`src/rtl/mult_shift_add.sv`:
```
// mult_shift_add: sequential shift-and-add unsigned multiplier, N iterations per product.
// Includes the carry-lookahead adder used for the per-iteration partial-product add.
module cla_adder #(
    parameter int N = 4
) (
    input  logic [N-1:0] a,
    input  logic [N-1:0] b,
    input  logic         ci,
    output logic [N-1:0] sum,
    output logic         co
);
    logic [N-1:0] g, pr;
    logic [N:0] c;
    logic gg, pp;
    assign g = a & b;
    assign pr = a ^ b;
    // Each carry is a flat sum of products of generate/propagate terms, not a ripple chain.
    always_comb begin
        c = '0;
        gg = 1'b0;
        pp = 1'b0;
        c[0] = ci;
        for (int i = 0; i < N; i++) begin
            gg = g[i];
            pp = pr[i];
            for (int j = i - 1; j >= 0; j--) begin
                gg = gg | (pp & g[j]);
                pp = pp & pr[j];
            end
            c[i+1] = gg | (pp & ci);
        end
    end
    assign sum = pr ^ c[N-1:0];
    assign co = c[N];
endmodule

module mult_shift_add #(
    parameter int N = 4
) (
    input  logic           clock,
    input  logic           reset,
    input  logic           start,
    input  logic [N-1:0]   a,
    input  logic [N-1:0]   b,
    output logic           busy,
    output logic           done,
    output logic [2*N-1:0] p
);
    localparam int CW = $clog2(N + 1);
    typedef enum logic [1:0] {IDLE, RUN, DONE} state_t;
    state_t state, state_nx;
    logic [N-1:0] mcand, mult, acc_hi, add_sum, sum;
    logic [CW-1:0] count;
    logic add_co, c, last;

    cla_adder #(.N(N)) u_add (
        .a  (acc_hi),
        .b  (mcand),
        .ci (1'b0),
        .sum(add_sum),
        .co (add_co)
    );

    assign {c, sum} = mult[0] ? {add_co, add_sum} : {1'b0, acc_hi};
    assign last = count == CW'(N - 1);
    assign busy = state == RUN;
    assign done = state == DONE;

    always_ff @(posedge clock or posedge reset)
        if (reset) state <= IDLE;
        else       state <= state_nx;

    always_comb begin
        state_nx = state;
        if (state == IDLE && start) state_nx = RUN;
        else if (state == RUN && last) state_nx = DONE;
        else if (state == DONE) state_nx = IDLE;
    end

    // The low half of the product shifts into mult as the multiplier bits retire.
    always_ff @(posedge clock or posedge reset) begin
        if (reset) begin
            mcand  <= '0;
            mult   <= '0;
            acc_hi <= '0;
            count  <= '0;
            p      <= '0;
        end else if (state == IDLE && start) begin
            mcand  <= a;
            mult   <= b;
            acc_hi <= '0;
            count  <= '0;
        end else if (state == RUN) begin
            acc_hi <= {c, sum[N-1:1]};
            mult   <= {sum[0], mult[N-1:1]};
            count  <= count + CW'(1);
            if (last) p <= {c, sum, mult[N-1:1]};
        end
    end
endmodule

```
`config.mk`:
```
export PLATFORM = asap7
export DESIGN_NAME = mult_shift_add
export DESIGN_NICKNAME = d
export VERILOG_FILES = /design/src/rtl/mult_shift_add.sv
export SDC_FILE = /design/constraint.sdc
export NUM_CORES = 1
export LEC_CHECK = 0
export ABC_CLOCK_PERIOD_IN_PS = 432
export BUFFER_PORTS_ARGS = -buffer_cell BUFx2_ASAP7_75t_R
export CAP_MARGIN = 10
export CORE_MARGIN = 1
export CORE_UTILIZATION = 25
export CORNER = WC
export DETAILED_ROUTE_END_ITERATION = 10
export PLACE_DENSITY = 0.44
export SLEW_MARGIN = 20
export SYNTH_ARGS = -nofsm -noshare
export SYNTH_HDL_FRONTEND = slang
export SYNTH_SLANG_ARGS = --single-unit
```
`constraint.sdc`:
```
# times in ps, capacitances in fF
create_clock -name clock -period 432 [get_ports clock]
set_input_delay 43.2 -clock clock [delete_from_list [all_inputs] [get_ports clock]]
set_output_delay 43.2 -clock clock [all_outputs]
set_load 1 [all_outputs]
```
Word-level counts from Yosys, hierarchy flattened
Cells that the tools add are included.
W data, S select, Z words.
{"block": "op_classes", "add_sub_neg": 1, "n_bitwise": 19, "reduce_logical": 6, "muxes": 10, "eq_ne": 3}
{"operator": "$mux W4", "n": 4}
{"operator": "$and A1 B1 Y1", "n": 9}
{"operator": "$xor A4 B4 Y4", "n": 2}
{"operator": "$mux W2", "n": 3}
{"operator": "$mux W3", "n": 2}
{"operator": "$or A1 B1 Y1", "n": 6}
{"operator": "$mux W5", "n": 1}
{"operator": "$and A4 B4 Y4", "n": 1}
{"operator": "$add A3 B1 Y3 const B", "n": 1}
{"operator": "$eq A3 B2 Y1 const B", "n": 1}
{"operator": "$reduce_and A3 Y1", "n": 1}
{"operator": "$reduce_bool A3 Y1", "n": 1}
{"operator": "$eq A2 B1 Y1 const B", "n": 1}
{"operator": "$eq A2 B2 Y1 const B", "n": 1}
{"operator": "$logic_and A1 B1 Y1", "n": 2}
{"operator": "$logic_not A2 Y1", "n": 1}
{"operator": "$reduce_bool A2 Y1", "n": 1}
{"operator": "$not A1 Y1", "n": 1}
{"block": "totals", "reg_bits": 25, "wordCells": 45, "out_inout_bits": 10}

Logic depth before layout (Yosys ltp)
Gate-level depths: netlist (run 1).
{"block": "depth", "ltp_word": 8, "depth_mapped": 6, "depth_no_buf": 6}

Cells and area by module
Synthesis (run 1) repeated with hierarchy kept, for this count alone.
{"block": "hier_totals", "cells_unflattened": 143, "hier_area_um2": 20.106}
{"mod": "mult_shift_add", "area_each_um2": 18.473, "instances": 1, "cells_each": 130}
{"mod": "cla_adder", "area_each_um2": 1.633, "instances": 1, "cells_each": 13}

Least setup slack after synthesis (run 1)
OpenSTA, ideal clock, no wires.
{"block": "synth_timing", "kind": "register -> register", "startpoint": "register mcand[2]", "endpoint": "register p[6]", "arrival_time_ps": 348.8, "path_buffers": 0, "setup_ps": 38.3, "path_stages_with_launch": 5, "path_slack_ps": 44.9, "synth_period_minus_slack_ps": 387.1, "path_cell_list": "DFFASRHQNx1 > OA211x2 > OR5x1 > OA211x2 > AOI211x1"}
{"block": "synth_between", "elab_chain_cells": 6, "word_cells_on_any_way": 9}
{"item": "start: declaration", "line_no": "52", "text": "logic [N-1:0] mcand, mult, acc_hi, add_sum, sum;"}
{"item": "start signal: assignment", "line_no": "83", "text": "mcand <= '0;"}
{"item": "start signal: assignment", "line_no": "89", "text": "mcand <= a;"}
{"item": "$xor A4 B4 Y4", "line_no": "16", "text": "assign pr = a ^ b;"}
{"item": "$and A1 B1 Y1, on equally long branches", "line_no": "27, 28"}
{"item": "$or A1 B1 Y1 or $and A1 B1 Y1 (tied branches)", "line_no": "27", "text": "gg = gg | (pp & g[j]);"}
{"item": "$or A1 B1 Y1 (*)", "line_no": "27"}
{"item": "$xor A4 B4 Y4 (*)", "line_no": "33", "text": "assign sum = pr ^ c[N-1:0];"}
{"item": "$mux W5 (*)", "line_no": "64", "text": "assign {c, sum} = mult[0] ? {add_co, add_sum} : {1'b0, acc_hi};"}
{"item": "end signal: assignment", "line_no": "97", "text": "if (last) p <= {c, sum, mult[N-1:1]};"}
{"item": "end: declaration", "line_no": "47", "text": "output logic [2*N-1:0] p"}
Every way passes the cells marked *; elsewhere a longest branch is shown, timed or not.
A chain may end at the register's enable or synchronous reset.

Worst setup path after layout (run 1)
{"block": "layout_timing", "startpoint": "register state[0]", "endpoint": "register p[5]"}
{"block": "layout_between", "elab_chain_cells": 4, "word_cells_on_any_way": 5}
{"item": "start: declaration", "line_no": "51", "text": "state_t state, state_nx;"}
{"item": "start signal: assignment", "line_no": "71", "text": "else state <= state_nx;"}
{"item": "$logic_not A2 Y1", "line_no": "88", "text": "end else if (state == IDLE && start) begin"}
{"item": "$logic_and A1 B1 Y1", "line_no": "88"}
{"item": "$not A1 Y1 (no line)"}
{"item": "$reduce_and A3 Y1 (no line) (*)"}
Marked as above.

==> impl_metrics.py, run 1 <==
metrics = {
    "sta": {
        "fin_tns_setup_ps": 0,
        "period_share_pct": 96.1,
        "rsz0062_at_grt": "no",
        "final_hold_viol_count": 0,
        "finalSetupViolations": 0,
        "timing.fmax_mhz": 2410,
        "report.final.slew_viol_count": 0,
        "slew_headroom_pct": 44.8,
        "min_period_ps": 415,
        "setup_ws_ps": 16.9,
        "worst-slew-pin-transition_ps": 177,
        "clock_skew_ps": 9.08,
    },
    "global_routing": {
        "grt_max_degree": 16,
        "grt_usage_pct": 4.19,
        "grt_pass1_wl_um": 652,
        "first_global_vias": 1351,
        "grt_remaining_overflow": 0,
    },
    "clock_network": {
        "root_buffer": "BUFx2",
        "h-tree-depth": 1,
        "path_clk_slew_ps": 73,
        "cts.sinks": 25,
        "insertion_delay_ps": 76,
        "cts_max_path_buffers": 2,
        "cts_tree": "built",
        "cts_buffers": 3,
    },
    "floorplanning": {
        "die_x_um": 10.9,
        "die_area_um2": 119,
        "ios": 21,
        "dieHeight_um": 10.9,
        "row_count": 32,
        "design.core.area_um2": 76.5,
        "initial_core_util_pct": 26.0,
    },
    "drt": {
        "viasPerCell": 5.53,
        "drtIter0Drc": 60,
        "vias": 1439,
        "drcViolationCount": 0,
        "ant_nets": 0,
        "wl_m4_um": 21,
        "routed_wl_um": 393,
        "post_drt_wl_per_cell_um": 1.51,
        "wl_m2_um": 165,
        "drt-pass1-iter-count": 3,
        "m3_length_um": 187,
    },
    "yosys": {
        "ys_async_sr_fraction_pct": 100,
        "syn_area_um2": 19.9,
        "ys_seq_area_share_pct": 47.6,
        "ys.flop_type": "DFFASRHQNx1",
        "synthCells": 142,
        "ys_ff_latch": 25,
        "ys_types": 29,
        "avgSynthCellArea_um2": 0.140,
        "yosysWarnings": 1,
    },
    "critical_path": {
        "path_max_fanout": 13,
        "crit_required_ps": 480,
        "critPathLaunchType": "register",
        "cp.arrival_ps": 463,
        "path_class": "reg -> reg",
        "endpoint_kind": "register",
    },
    "power_and_ir_drop": {
        "ir_worst_vdd_mv": 1.98,
        "seqPwrFrac_pct": 37.7,
        "clkPwrFrac_pct": 8.2,
        "p_comb_share_pct": 54.1,
        "switching_share_pct": 39.2,
        "intPower_mw": 0.178,
        "p_leak_nw": 216,
        "powerDensity_nw_per_um2": 11700,
        "p_switching_mw": 0.115,
    },
    "hold_path": {
        "worstHoldPathType": "in -> reg",
    },
    "placed_design": {
        "place.gp.congestion": 0.504,
        "dp_hpwl_um": 305,
        "port_buffers": 20,
        "postPlaceCellArea_um2": 24.3,
        "dp_slack_ps": 26.4,
    },
    "layout": {
        "insertedDiodeCount": 0,
        "nNetsFinal": 209,
        "stdcell_area_um2": 25.1,
        "syn_to_final_growth_pct": 25.9,
        "drive_above_1_share_pct": 34.2,
    },
    "outcome": {
        "status": "complete, no violations",
    },
    "run": {
        "maxCapViolations": 0,
    },
}
-- power groups by stage --
stage	clock, mW	combinational, mW	sequential [mW]
after floorplan	0	0.132	0.109
after global placement	0	0.156	0.112
after detailed placement	0	0.157	0.113
after CTS	0.0248	0.158	0.111
after global routing	0.0264	0.168	0.113
final	0.0240	0.159	0.111
-- routing by layer --
metal | GRT usage [%] | share of wire, %
M6 | 0 | 0
M7 | 0 | 0
M2 | 9.90 | 42
M3 | 8.01 | 48
M5 | 1.97 | 4.8
M4 | 0.665 | 5.3
-- placed cells by master (no fill, tap or decap), types with 3 or more instances in the layout --
| cell | instances |
|---|---|
| DFFASRHQNx1 | 25 |
| BUFx2 | 33 |
| INVx1 | 24 |
| AND2x2 | 9 |
| OA21x2 | 11 |
| OAI21x1 | 4 |
| AND3x1 | 9 |
| NAND2x1 | 7 |
| TIEHIx1 | 25 |
| OR3x1 | 3 |
| AO21x1 | 13 |
| OA211x2 | 3 |
| NOR2x1 | 8 |
-- metrics by stage --
| step | utilization [%] | hold slack [ps] | power [mW] | cells |
|---|---|---|---|---|
| final | 32.8 | 14.4 | 0.293 | 260 |
| after global routing | 32.8 | 8.58 | 0.307 | 260 |
| after CTS | 32.6 | 11.5 | 0.294 | 259 |
| after detailed placement | 31.7 | 83.9 | 0.269 | 250 |
| after global placement | 31.7 | 83.6 | 0.268 | 250 |
| after floorplan | - | 58.0 | 0.240 | 166 |
-- cell type report --
| class | instances | area (um2) |
|---|---|---|
| clock buffers | 3 | 0.219 |
| clock inverters | 1 | 0.0875 |
| fillers | 395 | 51.4 |
| inverters | 25 | 1.11 |
| multi-input cells | 87 | 9.04 |
| flip-flops and latches | 25 | 9.48 |
| well taps | 64 | 1.87 |
| tie cells | 25 | 1.09 |
| repair buffers | 30 | 2.19 |
-- registers in the layout, summed over array words and instances (netlist names) --
name	count
mult	4
count	3
p	8
acc_hi	4
mcand	4
state	2
-- cells in the mapped netlist (2+ instances only) --
cell type,count,area [um2]
NAND2x1,8,0.700
OR3x1,3,0.262
MAJx2,2,0.262
OA21x2,11,1.12
OAI22x1,2,0.292
NOR2x1,8,0.700
OR5x1,2,0.233
OAI21x1,4,0.467
OA211x2,3,0.350
AND2x2,9,0.787
DFFASRHQNx1,25,9.48
OR2x2,2,0.175
BUFx2,3,0.219
INVx1,24,1.05
AO21x1,13,1.14
AND3x1,9,0.787
XNOR2x2,2,0.321
-- final timing paths --
| check | from | end | slack (ps) | depth (start not counted) |
|---|---|---|---|---|
| max | state[0] | p[5] | 17 | 4 |
| min | a[1] | mcand[1] | 14 | 3 |
| max reg2reg | state[0] | p[5] | 17 | 4 |
| min reg2reg | p[7] | p[7] | 80 | 1 |
| max in group asynchronous | reset | state[1] | 272 | 4 |
| min in group asynchronous | reset | p[3] | 16 | 3 |
-- critical path: stages (launching register included) --
cell and delay (ps):
DFFASRHQNx1 120, BUFx2 45, OR5x1 135, AND2x2 62, AOI21x1 20
-- cells by family after synthesis --
logic type               share of synthesized area, %
AO/OA/AOI/OAI                                    20.6
buffers and inverters                            7.10
XOR/XNOR                                         2.42
other                                           0.220
flip-flops                                       47.6
adder cells (fa/ha/maj)                          2.34
AND/OR/NAND/NOR                                  19.7
-- repair_timing --
item	4_1_cts	5_1_grt
resized for setup	0	1
hold buffers	5	0
hold endpoints to repair	15	0
setup endpoints to repair	0	1
setup buffers	0	1
(Power assumes the default switching activity.)
==> run 2, diff against run 1 <==
--- a/config.mk
+++ b/config.mk
@@ -8,12 +8,13 @@
 export ABC_CLOCK_PERIOD_IN_PS = 432
 export BUFFER_PORTS_ARGS = -buffer_cell BUFx2_ASAP7_75t_R
 export CAP_MARGIN = 10
+export CELL_PAD_IN_SITES_DETAIL_PLACEMENT = 1
+export CELL_PAD_IN_SITES_GLOBAL_PLACEMENT = 2
 export CORE_MARGIN = 1
 export CORE_UTILIZATION = 25
 export CORNER = WC
 export DETAILED_ROUTE_END_ITERATION = 10
-export PLACE_DENSITY = 0.44
-export SLEW_MARGIN = 20
+export PLACE_DENSITY = 0.58
 export SYNTH_ARGS = -nofsm -noshare
 export SYNTH_HDL_FRONTEND = slang
 export SYNTH_SLANG_ARGS = --single-unit
==> impl_metrics.py, run 2 (synthesis gave the netlist of run 1 again) <==
metrics = {
    "placed_design": {
        "dp_slack_ps": 22.0,
        "place.gp.congestion": 0.518,
        "port_buffers": 20,
        "dp_hpwl_um": 331,
    },
    "power_and_ir_drop": {
        "ir_worst_vdd_mv": 1.87,
        "powerDensity_nw_per_um2": 11900,
        "p_leak_nw": 223,
        "power_mw": 0.302,
    },
    "global_routing": {
        "grt_usage_pct": 4.51,
        "grt_remaining_overflow": 0,
        "grt_pass1_wl_um": 698,
        "first_global_vias": 1461,
        "grt_max_degree": 15,
    },
    "drt": {
        "drt-pass1-iter-count": 2,
        "routed_wl_um": 422,
        "drtIter0Drc": 21,
        "ant_nets": 0,
        "vias": 1418,
        "wl_m4_um": 18,
        "m3_length_um": 206,
        "drcViolationCount": 0,
        "post_drt_wl_per_cell_um": 1.62,
        "wl_m2_um": 176,
        "viasPerCell": 5.43,
    },
    "clock_network": {
        "cts_buffers": 3,
        "path_clk_slew_ps": 65,
        "cts.sinks": 25,
        "cts_max_path_buffers": 2,
        "root_buffer": "BUFx2",
        "insertion_delay_ps": 74,
        "h-tree-depth": 1,
        "cts_tree": "built",
    },
    "run": {
        "maxCapViolations": 0,
    },
    "layout": {
        "insertedDiodeCount": 0,
        "layout_commonest_cell": "BUFx2",
        "nNetsFinal": 210,
        "largest_register_ffs": 8,
        "syn_to_final_growth_pct": 27.3,
        "layout_common_cells": "BUFx2 (32), DFFASRHQNx1 (25), TIEHIx1 (25)",
        "regArea_um2": 9.48,
        "fillers": 462,
        "multi_input_area_um2": 9.04,
        "largest-register": "p",
        "drive_above_1_share_pct": 34.5,
    },
    "sta": {
        "fin_tns_setup_ps": 0,
        "rsz0062_at_grt": "no",
        "final_hold_viol_count": 0,
        "period_share_pct": 95.4,
        "timing.fmax_mhz": 2430,
        "min_period_ps": 412,
        "setup_ws_ps": 19.9,
        "clock_skew_ps": 7.57,
        "worst-slew-pin-transition_ps": 176,
        "finalSetupViolations": 0,
        "report.final.slew_viol_count": 0,
        "slew_headroom_pct": 45.0,
    },
    "floorplanning": {
        "die_x_um": 10.9,
        "dieHeight_um": 10.9,
        "die_area_um2": 119,
        "design.core.area_um2": 76.5,
        "initial_core_util_pct": 26.0,
        "row_count": 32,
        "ios": 21,
    },
    "hold_path": {
        "worstHoldPathType": "in -> reg",
    },
    "outcome": {
        "status": "complete, no violations",
    },
    "critical_path": {
        "path_max_fanout": 5,
        "cp.arrival_ps": 456,
        "endpoint_kind": "register",
        "critPathLaunchType": "register",
        "crit_required_ps": 476,
        "path_class": "reg -> reg",
    },
}
## run 2: cell count changes in the layout (fill, tap and decap cells not counted)
cell / change
BUFx10: +1
BUFx2: -1
BUFx3: +1
BUFx6f: +1
INVx4: -1
## run 2: layout make-up
cell class	instances	share of cell area (%)
Multi-Input combinational cell	87	35.7
Inverter	25	4.37
Timing Repair Buffer	31	9.26
Clock buffer	4	1.67
Tie cell	25	4.31
Sequential cell	25	37.4
Tap cell	64	7.36
## run 2: per-stage QoR
stage	cells	hold WS (ps)	util [%]	cell area, um2
2_1_floorplan	166	58.0	-	21.0
3_3_place_gp	251	83.3	31.9	24.4
3_5_place_dp	251	84.0	31.9	24.4
4_1_cts	260	13.1	33.0	25.2
5_1_grt	261	9.89	33.1	25.4
6_report	261	16.4	33.1	25.4
## run 2: final timing paths
kind	slack [ps]	startpoint	end	depth (start not counted)
max in group asynchronous	278	reset	mult[3]	4
max	20	acc_hi[1]	acc_hi[3]	6
min reg2reg	80	p[7]	p[7]	1
min in group asynchronous	24	reset	p[4]	3
min	16	a[2]	mcand[2]	3
max reg2reg	20	acc_hi[1]	acc_hi[3]	6
## run 2: repair_timing
action                                  in CTS  in global routing
setup buffers                                0                  1
hold endpoints to repair                     7                  0
resized for setup                            0                  1
endpoints found under the setup margin       0                  1
hold buffers                                 5                  0
## run 2: critical path, stage by stage, from the launching register on
cell and delay (ps):
DFFASRHQNx1 128, INVx1 39, FAx1 49, MAJx2 55, MAJx2 46, OR3x1 51
OAI21x1 14
## run 2: power by group
group / total, mW / switching [mW] / internal (mW)
Clock: 0.0296 / 0.0163 / 0.0133
Sequential: 0.110 / 0.0235 / 0.0864
Combinational: 0.162 / 0.0756 / 0.0865
Total: 0.302 / 0.115 / 0.186
## run 2: per-layer routing
metal  part of all wire (%)  global-route usage (%)
M4                      4.3                    1.26
M6                        0                       0
M7                        0                       0
M3                       49                    9.06
M5                      5.0                    1.76
M2                       42                    9.93
==> run 3, diff against run 2 <==
==> constraint.sdc (replaced) <==
# times in ps, capacitances in fF
create_clock -name clock -period 432 [get_ports clock]
set_input_delay 0 -clock clock [delete_from_list [all_inputs] [get_ports clock]]
set_output_delay 0 -clock clock [all_outputs]
set_load 1 [all_outputs]
==> impl_metrics.py, run 3 (synthesis gave the netlist of run 1 again) <==
metrics = {
    "global_routing": {
        "first_global_vias": 1501,
        "grt_pass1_wl_um": 719,
        "grt_remaining_overflow": 0,
        "grt_max_degree": 15,
        "grt_usage_pct": 4.69,
    },
    "layout": {
        "layout_common_cells": "BUFx2 (46), DFFASRHQNx1 (25), TIEHIx1 (25)",
        "layout_commonest_cell": "BUFx2",
        "stdcell_area_um2": 26.2,
        "largest_register_ffs": 8,
        "syn_to_final_growth_pct": 31.7,
        "largest-register": "p",
        "final_util_pct": 34.3,
        "nNetsFinal": 223,
        "insertedDiodeCount": 0,
        "drive_above_1_share_pct": 38.1,
    },
    "hold_path": {
        "whs_path_depth": 4,
        "worstHoldPathType": "in -> reg",
    },
    "power_and_ir_drop": {
        "power_mw": 0.305,
        "p_leak_nw": 233,
        "ir_worst_vdd_mv": 1.80,
        "powerDensity_nw_per_um2": 11600,
    },
    "floorplanning": {
        "design.core.area_um2": 76.5,
        "dieHeight_um": 10.9,
        "die_x_um": 10.9,
        "row_count": 32,
        "initial_core_util_pct": 26.0,
        "ios": 21,
        "die_area_um2": 119,
    },
    "sta": {
        "fin_tns_setup_ps": 0,
        "period_share_pct": 95.4,
        "slew_headroom_pct": 43.8,
        "min_period_ps": 412,
        "finalSetupViolations": 0,
        "rsz0062_at_grt": "no",
        "report.final.slew_viol_count": 0,
        "worst-slew-pin-transition_ps": 180,
        "final_hold_viol_count": 0,
        "timing.fmax_mhz": 2430,
        "setup_ws_ps": 20.0,
        "clock_skew_ps": 7.80,
    },
    "clock_network": {
        "h-tree-depth": 1,
        "path_clk_slew_ps": 68,
        "cts_max_path_buffers": 2,
        "root_buffer": "BUFx2",
        "insertion_delay_ps": 75,
        "cts_buffers": 3,
        "cts.sinks": 25,
        "postCtsSetupBuffers": 0,
        "cts_tree": "built",
    },
    "critical_path": {
        "crit_family": "flip-flops",
        "r2r_cells": 6,
        "worst-path-buf-inv": 1,
        "crit_path_cell_trace": "INVx1 -> FAx1 -> XOR2x2 -> AND2x2 -> XNOR2x2 -> OAI22x1",
        "worst_path_max_delay_cell": "DFFASRHQNx1",
        "endpoint_kind": "register",
        "path_max_fanout": 5,
        "critPathMaxStageDelay_ps": 128,
        "crit_required_ps": 482,
        "path_depth": 6,
        "critPathLaunchType": "register",
        "path_class": "reg -> reg",
        "cp.arrival_ps": 462,
        "r2r_slack_ps": 20,
    },
    "placed_design": {
        "postPlaceCellArea_um2": 24.4,
        "place.gp.congestion": 0.518,
        "dp_slack_ps": 23.2,
        "port_buffers": 20,
        "dp_hpwl_um": 328,
    },
    "drt": {
        "wl_m4_um": 17,
        "wl_m2_um": 177,
        "m3_length_um": 212,
        "post_drt_wl_per_cell_um": 1.54,
        "vias": 1461,
        "viasPerCell": 5.33,
        "drcViolationCount": 0,
        "ant_nets": 0,
        "drtIter0Drc": 36,
        "routed_wl_um": 423,
        "drt-pass1-iter-count": 2,
    },
    "run": {
        "maxCapViolations": 0,
    },
    "outcome": {
        "status": "complete, no violations",
    },
}
## run 3: changes by cell type in the layout (fill, tap and decap cells not counted), sizes merged
cell	previous run	this run
BUF	35	48
## run 3: final timing paths
check | to | from
max | acc_hi[1] | acc_hi[1]
min | acc_hi[3] | start
max reg2reg | acc_hi[1] | acc_hi[1]
min reg2reg | p[7] | p[7]
max in group asynchronous | state[1] | reset
min in group asynchronous | p[4] | reset
## run 3: timing repair
item / CTS / global route
hold buffers: 19 / 0
gates resized for setup: 0 / 0
hold endpoints to repair: 24 / 0
## run 3: tightest hold or removal path, delay by kind of cell
family,cells,cell delay (ps)
AOI/OAI and AO/OA,2,63
buffers and inverters,2,53
## run 3: cell type report
type,instances,area [um2]
Timing Repair Buffer,44,3.28
Clock buffer,4,0.423
Sequential cell,25,9.48
Fill cell,467,50.3
Inverter,25,1.11
Tap cell,64,1.87
Multi-Input combinational cell,87,8.98
Tie cell,25,1.09
## run 3: power by group
| group | switching, mW | total [mW] | internal [mW] |
|---|---|---|---|
| sequential | 0.0236 | 0.110 | 0.0864 |
| combinational | 0.0756 | 0.166 | 0.0899 |
| clock | 0.0164 | 0.0297 | 0.0133 |
| total | 0.116 | 0.305 | 0.190 |
## run 3: layer usage
metal	share of wire, %	global-route usage, %
M6	0	0
M7	0	0
M3	50	9.50
M4	4.0	1.26
M5	3.8	1.55
M2	42	10.6
## run 3: through the flow
stage                     cells  hold WS [ps]
after floorplan             166          14.8
after global placement      251          40.5
after detailed placement    251          40.8
after CTS                   274          4.91
after global routing        274          3.88
final                       274          6.09
